[src/rtl/div_pkg.sv]
// Shared types and sizing helpers for the iterative restoring divider.
package div_pkg;

  typedef enum logic [1:0] {
    IDLE = 2'd0,
    CALC = 2'd1,
    DONE = 2'd2
  } div_state_e;

  localparam int DIV_DEFAULT_BITLEN = 17;

  // Counter must hold BITLEN-1; never narrower than one bit.
  function automatic int cnt_width(input int n);
    return (n < 2) ? 1 : $clog2(n);
  endfunction

endpackage

[src/rtl/div_step.sv]
// One restoring-division step: shift in the next dividend bit, trial-subtract
// the divisor, and keep the difference only when it is non-negative.
module div_step #(
  parameter int BITLEN = 17
) (
  input  logic [BITLEN:0]   rem,
  input  logic              quo_msb,
  input  logic [BITLEN-1:0] divisor,
  output logic [BITLEN:0]   rem_next,
  output logic              q_bit
);

  logic [BITLEN:0]   shifted;
  logic [BITLEN+1:0] diff;

  // A set rem MSB would make the shifted value exceed any divisor, so it forces a 1.
  always_comb begin
    shifted = {rem[BITLEN-1:0], quo_msb};
    diff    = {1'b0, shifted} - {2'b00, divisor};
    q_bit   = rem[BITLEN] | ~diff[BITLEN+1];
    if (q_bit) begin
      rem_next = diff[BITLEN:0];
    end else begin
      rem_next = shifted;
    end
  end

endmodule

[src/rtl/div_iter.sv]
// Sequential unsigned restoring divider, one quotient bit per cycle, with
// valid/ready handshakes. Optional macro DIV_ITER_EARLY_OUT_EN enables a
// one-cycle result when A<=B.
module div_iter
  import div_pkg::*;
#(
  parameter int BITLEN = DIV_DEFAULT_BITLEN
) (
  input  logic              clk,
  input  logic              rst_n,
  input  logic              in_valid,
  output logic              in_ready,
  input  logic [BITLEN-1:0] A,
  input  logic [BITLEN-1:0] B,
  output logic              out_valid,
  input  logic              out_ready,
  output logic [BITLEN-1:0] Q,
  output logic [BITLEN-1:0] R,
  output logic              div_by_zero
);

  localparam int CW = cnt_width(BITLEN);

  div_state_e        state;
  div_state_e        state_next;
  logic [BITLEN:0]   rem;
  logic [BITLEN:0]   rem_next;
  logic [BITLEN-1:0] quo;
  logic [BITLEN-1:0] divisor;
  logic [CW-1:0]     cnt;
  logic              q_bit;
  logic              early_done;

`ifdef DIV_ITER_EARLY_OUT_EN
  assign early_done = (B != '0) && (A <= B);
`else
  assign early_done = 1'b0;
`endif

  assign in_ready  = (state == IDLE);
  assign out_valid = (state == DONE);

  div_step #(.BITLEN(BITLEN)) u_step (
    .rem      (rem),
    .quo_msb  (quo[BITLEN-1]),
    .divisor  (divisor),
    .rem_next (rem_next),
    .q_bit    (q_bit)
  );

  // State register.
  always_ff @(posedge clk or negedge rst_n) begin
    if (!rst_n) begin
      state <= IDLE;
    end else begin
      state <= state_next;
    end
  end

  // Next-state logic; DONE always returns through IDLE, so no accept/retire overlap.
  always_comb begin
    state_next = state;
    case (state)
      IDLE: begin
        if (in_valid) begin
          if ((B == '0) || early_done) begin
            state_next = DONE;
          end else begin
            state_next = CALC;
          end
        end else begin
          state_next = IDLE;
        end
      end
      CALC: begin
        if (cnt == '0) begin
          state_next = DONE;
        end else begin
          state_next = CALC;
        end
      end
      DONE: begin
        if (out_ready) begin
          state_next = IDLE;
        end else begin
          state_next = DONE;
        end
      end
      default: state_next = IDLE;
    endcase
  end

  // Datapath: operand capture, iteration, and result registers held through DONE.
  always_ff @(posedge clk or negedge rst_n) begin
    if (!rst_n) begin
      rem         <= '0;
      quo         <= '0;
      divisor     <= '0;
      cnt         <= '0;
      Q           <= '0;
      R           <= '0;
      div_by_zero <= 1'b0;
    end else begin
      case (state)
        IDLE: begin
          if (in_valid) begin
            rem     <= '0;
            quo     <= A;
            divisor <= B;
            cnt     <= CW'(BITLEN - 1);
            if (B == '0) begin
              Q           <= '1;
              R           <= A;
              div_by_zero <= 1'b1;
            end else if (early_done) begin
              div_by_zero <= 1'b0;
              if (A == B) begin
                Q <= {{(BITLEN-1){1'b0}}, 1'b1};
                R <= '0;
              end else begin
                Q <= '0;
                R <= A;
              end
            end else begin
              div_by_zero <= 1'b0;
            end
          end else begin
            cnt <= cnt;
          end
        end
        CALC: begin
          rem <= rem_next;
          quo <= {quo[BITLEN-2:0], q_bit};
          cnt <= cnt - CW'(1);
          if (cnt == '0) begin
            Q <= {quo[BITLEN-2:0], q_bit};
            R <= rem_next[BITLEN-1:0];
          end else begin
            R <= R;
          end
        end
        DONE: begin
          Q <= Q;
        end
        default: begin
          cnt <= '0;
        end
      endcase
    end
  end

endmodule

[config.mk]
export PLATFORM = asap7
export DESIGN_NAME = div_iter
export DESIGN_NICKNAME = d
export VERILOG_FILES = /design/src/rtl/div_pkg.sv /design/src/rtl/div_step.sv /design/src/rtl/div_iter.sv
export SDC_FILE = /design/constraint.sdc
export NUM_CORES = 1
export LEC_CHECK = 0
export ABC_AREA = 1
export BUFFER_PORTS_ARGS = -buffer_cell BUFx4_ASAP7_75t_R
export CORE_MARGIN = 3
export CORE_UTILIZATION = 23
export CORNER = WC
export DETAILED_ROUTE_END_ITERATION = 8
export PLACE_DENSITY = 0.43
export SETUP_SLACK_MARGIN = 2.0
export SLEW_MARGIN = 20
export SYNTH_ARGS = -nofsm -noshare
export SYNTH_HDL_FRONTEND = slang
export SYNTH_HIERARCHICAL = 1
export SYNTH_MINIMUM_KEEP_SIZE = 0
export SYNTH_SLANG_ARGS = --single-unit
[constraint.sdc]
# times in ps, capacitances in fF
create_clock -name clk -period 740 [get_ports clk]
set_input_delay 37 -clock clk [delete_from_list [all_inputs] [get_ports clk]]
set_output_delay 37 -clock clk [all_outputs]
set_load 0.5 [all_outputs]
==> impl_metrics.ini, run 1 <==
[timing]
finalCritPeriodShare = 0.899
rsz0062_at_grt = false
drv_slew = 0
tns_ps = 0
fmax_mhz = 1500
hold_viol_final = 0
worstMarginPinSlew_ps = 231
setup_viol = 0
clock_skew_ps = 7.13
timing.final.crit_period_ps = 665
holdWs_ps = 10.5
relSlewSlack = 0.278

[synth]
synth_area_um2 = 105
synthArstFlopShare = 1.00
ys_ff_latch = 94
yosys.area_share.simple = 0.232
synth.most_common_cell = INVx1
synth_xor_area_frac = 0.0522
seq_area_frac_synth = 0.341
synth_comb_area_leader = compound AO/OA/AOI/OAI gates
synth_top_area_frac = 0.341
synth.area.top_cells = DFFASRHQNx1, AOI21x1, AO21x1
synth.distinct_cells = 33
netlist_instances = 800
ys_dominant_reg_cell = DFFASRHQNx1
synth_adder_area_share = 0.00195
avgSynthCellArea_um2 = 0.131
synth-compound-area-share = 0.246
yosysWarnings = 33
synth_common_cells = INVx1, DFFASRHQNx1, AOI21x1
synth_top_area_cell = DFFASRHQNx1

[cells_and_area]
fin_area_um2 = 119
fillers = 2064
drive_gt1_frac = 0.261
diodes = 0
utilization = 0.266
area_growth_pct = 14.1
nNetsFinal = 992

[pwr]
finalPower_mw = 1.00
p_sw_frac = 0.472
seq_power_share = 0.220
p_leak_nw = 1120
p_int_uw = 528
irDropWorstVdd_v = 0.00223
clockPowerShare = 0.087
combPwrFrac = 0.693
p_per_area_mw_per_mm2 = 8390
netSwitchingPower_uw = 472

[clocking]
cts.sinks = 94
cts_root_buf = BUFx8
clockBufferDepth = 2
cts_buffers = 9
clock_latency_ps = 83
h-tree-depth = 3
cts_setup_buffers = 0
cts_resized = 0
cts_tree = done
clkTransAtPathRegs_ps = 29
cts_hold_buf = 18

[critical_path]
crit_buf_inv = 4
worst_path_max_delay_cell = DFFASRHQNx1
end_kind = flop
slowest_delay_ps = 101
critPathArrivalTime_ps = 718
critPathLaunchType = flop
regToRegSetupSlack_ps = 75
required_ps = 793
path_cells = INVx1, INVx1, NOR2x1, FAx1, INVx1, NOR3x1, OAI21x1, OAI21x1, NAND3x2, BUFx3, NAND3x1, OAI21x1, AO21x1, AOI21x1, NOR2x2
criticalPathCategory = reg2reg
path_max_fanout = 10
crit_family = simple AND/OR/NAND/NOR gates

[grt]
gr-usage-m4 = 0.0169
overflow = 0
grtUsageTotal = 0.0423
grt_pass1_vias = 6279
grt_first_pass_wirelength_mm = 3.88
grt_busiest_layer = M2
grt_use_m2 = 0.107
grt_max_degree = 51
grt_use_m3 = 0.0752

[floorplanning]
die_area_um2 = 746
core_um2 = 448
row_count = 78
start_util = 0.233
pin_count = 75
die_h_um = 27.3
die_width_um = 27.3

[place]
io_buffers = 74
place_hpwl_mm = 2.04
gp_congestion = 0.547
place_area_um2 = 115

[detailed_routing]
via_count = 6909
wirelength_mm = 2.60
wl_per_cell_um = 2.33
avgViaCountPerCell = 6.20
first_pass_iters = 4
drc = 0
drtIter0Drc = 122
ant_nets = 0

[run_status]
status = complete, no violations

[flow_run]
maxCapViolCount = 0

[hold_path]
hp-class = in2async
stage by stage:
step	setup slack (ps)	cells
4_1_cts	68.7	1114
3_5_place_dp	71.3	1080
3_3_place_gp	83.5	1080
5_1_grt	31.1	1114
6_report	74.9	1114
2_1_floorplan	117	893
power groups by stage:
stage / registers, mW / clock network [mW] / logic [mW]
2_1_floorplan: 0.221 / 0 / 0.636
3_5_place_dp: 0.224 / 0 / 0.701
5_1_grt: 0.224 / 0.0926 / 0.739
6_report: 0.220 / 0.0867 / 0.694
3_3_place_gp: 0.224 / 0 / 0.703
4_1_cts: 0.221 / 0.0891 / 0.704
flip-flops by register name, indices dropped and copies added (netlist names):
register,cells
R,17
div_by_zero,1
quo,17
rem,18
cnt,5
state,2
divisor,17
Q,17
layout by cell type, fill, tap and decap left out, types with 3 or more instances in the layout:
| cell | n |
|---|---|
| TIEHIx1 | 94 |
| NOR2x1 | 58 |
| OA21x2 | 3 |
| AO32x1 | 18 |
| BUFx4 | 74 |
| XOR2x2 | 28 |
| NAND3x2 | 3 |
| NOR3x1 | 3 |
| NAND2x1 | 56 |
| OAI21x1 | 44 |
| BUFx5 | 3 |
| INVx1 | 139 |
| NAND3x1 | 21 |
| INVx2 | 6 |
| DFFASRHQNx1 | 94 |
| AND2x2 | 39 |
| XNOR2x2 | 6 |
| BUFx3 | 4 |
| BUFx2 | 25 |
| AND3x1 | 4 |
| AO21x1 | 82 |
| BUFx8 | 10 |
| NOR2x2 | 35 |
| AOI21x1 | 90 |
layer usage:
layer  vias up  routed length (µm)
M1        2719                   -
M2        3904                1210
M3         246                1130
M4          40                 198
M5           0                  60
M6           0                   0
M7           -                   0
cell type report:
class / count / area, µm² / area share
Clock buffer: 11 / 1.82 / 0.0153
Timing Repair Buffer: 106 / 10.1 / 0.0851
Inverter: 147 / 6.58 / 0.0552
Tap cell: 156 / 4.55 / 0.0382
Multi-Input combinational cell: 501 / 55.7 / 0.467
Tie cell: 94 / 4.11 / 0.0345
Clock inverter: 5 / 0.714 / 0.00599
Sequential cell: 94 / 35.6 / 0.299
kinds of logic after synthesis:
family / after synthesis
AO/OA/AOI/OAI: 241
AND/OR/NAND/NOR: 225
buffers and inverters: 204
flip-flops: 94
XOR/XNOR: 34
adder cells (fa/ha/maj): 1
other: 1
path summary, 6_finish.rpt:
path                          endpoint  startpoint  cells after the start
min                              Q[16]       rst_n                      2
max                               R[5]  divisor[0]                     15
max reg2reg                       R[5]  divisor[0]                     15
max in group asynchronous  div_by_zero       rst_n                      3
min in group clk            divisor[3]        B[3]                      3
min reg2reg                      Q[13]       Q[13]                      3
Note: power is estimated with default switching activity, not from simulation.
==> inputs of run 2 (changes only) <==
--- a/config.mk
+++ b/config.mk
@@ -6,12 +6,12 @@
 export NUM_CORES = 1
 export LEC_CHECK = 0
 export ABC_AREA = 1
-export BUFFER_PORTS_ARGS = -buffer_cell BUFx4_ASAP7_75t_R
 export CORE_MARGIN = 3
 export CORE_UTILIZATION = 23
 export CORNER = WC
 export DETAILED_ROUTE_END_ITERATION = 8
-export PLACE_DENSITY = 0.43
+export DONT_BUFFER_PORTS = 1
+export PLACE_DENSITY = 0.42
 export SETUP_SLACK_MARGIN = 2.0
 export SLEW_MARGIN = 20
 export SYNTH_ARGS = -nofsm -noshare
==> run 2 against run 1 <==
  * Utilization fell by 1.2 points
  * Via count fell by 3.7%
  * Clock power rose by 2%
  * Cell count fell by 4.8%
  * Combinational power fell by 3.6%
  * Critical endpoint unchanged
==> impl_metrics.ini, run 2 (same netlist as run 1, synthesis figures left out) <==
[clocking]
cts_root_buf = BUFx8
cts.sinks = 94
clkTransAtPathRegs_ps = 29
cts_buffers = 9
cts_tree = done
h-tree-depth = 3
clockBufferDepth = 2
clock_latency_ps = 84

[hold_path]
hp-class = in2async

[pwr]
irDropWorstVdd_v = 0.00174
p_sw_frac = 0.479
clockPowerShare = 0.090
p_int_uw = 509
p_per_area_mw_per_mm2 = 8580
combPwrFrac = 0.684
finalPower_uw = 979
netSwitchingPower_uw = 468
seq_power_share = 0.226
p_leak_nw = 1040

[place]
dp.cells = 1005
place_area_um2 = 108
gp_congestion = 0.546
io_buffers = 0
place_ws_ps = 70.0
place_hpwl_mm = 2.01

[floorplanning]
die_width_um = 27.3
die_h_um = 27.3
start_util = 0.233
die_area_um2 = 746
row_count = 78
core_um2 = 448
pin_count = 75

[grt]
grtUsageTotal = 0.0421
overflow = 0
grt_pass1_vias = 6017
grt_max_degree = 95
grt_first_pass_wirelength_mm = 3.79

[timing]
relSlewSlack = 0.287
hold_viol_final = 0
tns_ps = 0
setup_ws_ps = 71.4
setup_viol = 0
finalCritPeriodShare = 0.904
rsz0062_at_grt = false
drv_slew = 0
holdWs_ps = 5.81
clock_skew_ps = 7.75
timing.final.crit_period_ps = 669
fmax_mhz = 1500
worstMarginPinSlew_ps = 228

[critical_path]
critPathLaunchType = flop
required_ps = 793
criticalPathCategory = reg2reg
critPathArrivalTime_ps = 722
path_max_fanout = 11
end_kind = flop

[detailed_routing]
avgViaCountPerCell = 6.28
drc = 0
via_count = 6653
wl_per_cell_um = 2.44
ant_nets = 0
drtIter0Drc = 88
first_pass_iters = 4
wirelength_mm = 2.59

[cells_and_area]
layout_common_cells = INVx1, DFFASRHQNx1, TIEHIx1, AOI21x1, AO21x1
nNetsFinal = 938
drive_gt1_frac = 0.217
final_cells = 1060
diodes = 0
area_growth_pct = 9.11
layout_commonest_cell = INVx1
utilization = 0.254
largest_reg_flops = 18
fin_area_um2 = 114
largest-register = rem

[run_status]
status = complete, no violations

[flow_run]
maxCapViolCount = 0
-- run 2: changes by cell type in the layout (fill, tap and decap cells not counted), sizes merged --
cell,delta
BUF,-54
-- run 2: final timing paths --
kind	startpoint	endpoint	slack (ps)	cells after the start
worst max-delay path	divisor[0]	R[5]	71	15
worst min-delay path	rst_n	R[16]	6	3
min in group clk	out_ready	state[1]	8	4
worst min register to register	quo[13]	Q[14]	104	3
max in group asynchronous	rst_n	divisor[13]	630	4
worst max register to register	divisor[0]	R[5]	71	15
-- run 2: power groups by stage --
stage          Sequential (mW)  Combinational, mW  Clock, mW
2_1_floorplan            0.221              0.636          0
4_1_cts                  0.221              0.678     0.0909
5_1_grt                  0.224              0.713     0.0950
3_5_place_dp             0.224              0.660          0
6_report                 0.221              0.669     0.0884
3_3_place_gp             0.224              0.660          0
-- run 2: area by class of cell --
cell class	instances	area, µm²
Multi-Input combinational cell	501	55.7
Fill cell	2021	334
Timing Repair Buffer	52	4.87
Tie cell	94	4.11
Sequential cell	94	35.6
Clock inverter	5	0.700
Tap cell	156	4.55
Clock buffer	11	1.92
Inverter	147	6.58
-- run 2: per-layer routing --
metal  routed length [µm]  up-vias  GRT usage
M7                      0        -          0
M6                      0        0          0
M5                    104        2     0.0131
M4                    208       53     0.0195
M3                   1100      233     0.0727
M2                   1180     3754      0.102
M1                      -     2611          -
-- run 2: critical path, cell delays in order (launching register included) --
cell and delay (ps):
DFFASRHQNx1 101, INVx1 32, INVx1 20, NOR2x1 36, FAx1 47, INVx1 39
NOR3x1 33, OAI21x1 32, OAI21x1 37, NAND3x2 58, BUFx3 76, NAND3x1 27
OAI21x1 20, AO21x1 37, AOI21x1 22, NOR2x2 19
-- run 2: timing repair --
action                                 CTS  global route
endpoints found under the hold margin  112             0
hold buffers                            37             0
setup buffers                            0             0
==> inputs of run 3 (changes only) <==
--- a/config.mk
+++ b/config.mk
@@ -11,6 +11,7 @@
 export CORNER = WC
 export DETAILED_ROUTE_END_ITERATION = 8
 export DONT_BUFFER_PORTS = 1
+export HOLD_SLACK_MARGIN = 6.0
 export PLACE_DENSITY = 0.42
 export SETUP_SLACK_MARGIN = 2.0
 export SLEW_MARGIN = 20
==> run 3 against run 2 <==
  * Clock skew about the same
  * Register-to-register slack better by 3 ps
  * Global-route usage about the same
  * Power about the same
  * Utilization up 0.15 points
  * Clock power about the same
  * Cell area up 0.58%
  * Non-clock buffer count up 9
  * Hold slack better by 5.0 ps
  * Flip-flop and latch count unchanged
  * Combinational power about the same
==> impl_metrics.ini, run 3 (same netlist as run 1, synthesis figures left out) <==
[cells_and_area]
layout_commonest_cell = INVx1
layout_common_cells = INVx1, DFFASRHQNx1, TIEHIx1, AOI21x1, AO21x1
area_growth_pct = 9.74
drive_gt1_frac = 0.225
nNetsFinal = 947
largest-register = rem
fin_area_um2 = 115
final_cells = 1069
diodes = 0
fillers = 2020
largest_reg_flops = 18
regArea_um2 = 35.6
multi_input_area_um2 = 55.7

[place]
place_hpwl_mm = 2.01
place_area_um2 = 108
io_buffers = 0
gp_congestion = 0.546
dp.cells = 1005

[pwr]
combPwrFrac = 0.684
p_int_uw = 510
netSwitchingPower_uw = 469
clockPowerShare = 0.090
irDropWorstVdd_v = 0.00174
p_per_area_mw_per_mm2 = 8540
p_leak_nw = 1040
p_sw_frac = 0.478
seq_power_share = 0.226

[clocking]
clock_latency_ps = 84
clockBufferDepth = 2
cts.sinks = 94
cts_root_buf = BUFx8
cts_tree = done
h-tree-depth = 3
clkTransAtPathRegs_ps = 28
cts_buffers = 9

[timing]
setup_viol = 0
clock_skew_ps = 7.71
rsz0062_at_grt = false
relSlewSlack = 0.287
timing.final.crit_period_ps = 665
worstMarginPinSlew_ps = 228
finalCritPeriodShare = 0.899
fmax_mhz = 1500
drv_slew = 0
tns_ps = 0
hold_viol_final = 0

[grt]
overflow = 0
grt_pass1_vias = 6038
grt_use_m2 = 0.102
grtUsageTotal = 0.0421
grt_first_pass_wirelength_mm = 3.79
grt_use_m3 = 0.0728
grt_busiest_layer = M2
gr-usage-m4 = 0.0195
grt_max_degree = 95

[floorplanning]
start_util = 0.233
core_um2 = 448
die_h_um = 27.3
pin_count = 75
die_area_um2 = 746
row_count = 78
die_width_um = 27.3

[critical_path]
criticalPathCategory = reg2reg
required_ps = 793
critPathArrivalTime_ps = 718
end_kind = flop
critPathLaunchType = flop
path_max_fanout = 11

[detailed_routing]
via_count = 6743
wirelength_mm = 2.60
drc = 0
ant_nets = 0
wl_per_cell_um = 2.43
first_pass_iters = 4
avgViaCountPerCell = 6.31
drtIter0Drc = 84

[flow_run]
maxCapViolCount = 0

[run_status]
status = complete, no violations

[hold_path]
hp-class = in2reg
==> run 3: cell count changes in the layout (fill, tap and decap cells not counted) <==
cell and delta:
BUFx2 +9
==> run 3: cell type report <==
class / instances / area share
tap: 156 / 0.0397
sequential: 94 / 0.311
clock inverter: 5 / 0.00610
multi-input combinational: 501 / 0.485
inverter: 147 / 0.0573
timing repair buffer: 61 / 0.0482
tie: 94 / 0.0359
clock buffer: 11 / 0.0168
==> run 3: layer usage <==
layer | wire length, µm | up-vias
M6 | 0 | 0
M7 | 0 | -
M3 | 1100 | 242
M5 | 101 | 2
M1 | - | 2629
M4 | 211 | 53
M2 | 1180 | 3817
==> run 3: final timing paths <==
kind | from | to | slack, ps | cells after the start
worst max-delay path | divisor[0] | R[6] | 75 | 15
worst min-delay path | B[16] | divisor[16] | 11 | 3
worst max register to register | divisor[0] | R[6] | 75 | 15
worst min register to register | rem[17] | rem[17] | 104 | 2
max in group asynchronous | rst_n | divisor[13] | 606 | 5
min in group asynchronous | rst_n | R[16] | 28 | 4
==> run 3: worst max-delay path, stage by stage (launching register included) <==
cell	delay, ps
DFFASRHQNx1	101
INVx1	31
INVx1	20
NOR2x1	35
FAx1	46
INVx1	39
NOR3x1	33
OAI21x1	32
OAI21x1	37
NAND3x2	58
BUFx3	76
NAND3x1	27
OAI21x1	19
AO21x1	37
AOI21x1	23
NOR2x2	19
==> run 3: timing repair <==
item / in CTS / in global routing
endpoints found under the hold margin: 112 / 12
setup buffers: 0 / 0
setup endpoints to repair: 0 / 0
hold buffers: 44 / 2
==> run 3: power groups by stage <==
stage / Combinational (mW) / Sequential (mW) / Clock [mW]
after floorplan: 0.636 / 0.221 / 0
after global placement: 0.660 / 0.224 / 0
after detailed placement: 0.660 / 0.224 / 0
after CTS: 0.678 / 0.221 / 0.0909
after global routing: 0.714 / 0.224 / 0.0950
final: 0.670 / 0.221 / 0.0884
==> run 3: stage by stage <==
step	util	total power [mW]	hold slack (ps)	worst slack [ps]
after global placement	0.240	0.884	19.8	81.1
after CTS	0.254	0.990	6.11	66.4
after detailed placement	0.240	0.884	19.7	70.0
final	0.256	0.979	10.8	74.6
after floorplan	-	0.857	8.75	117
after global routing	0.256	1.03	6.47	34.4
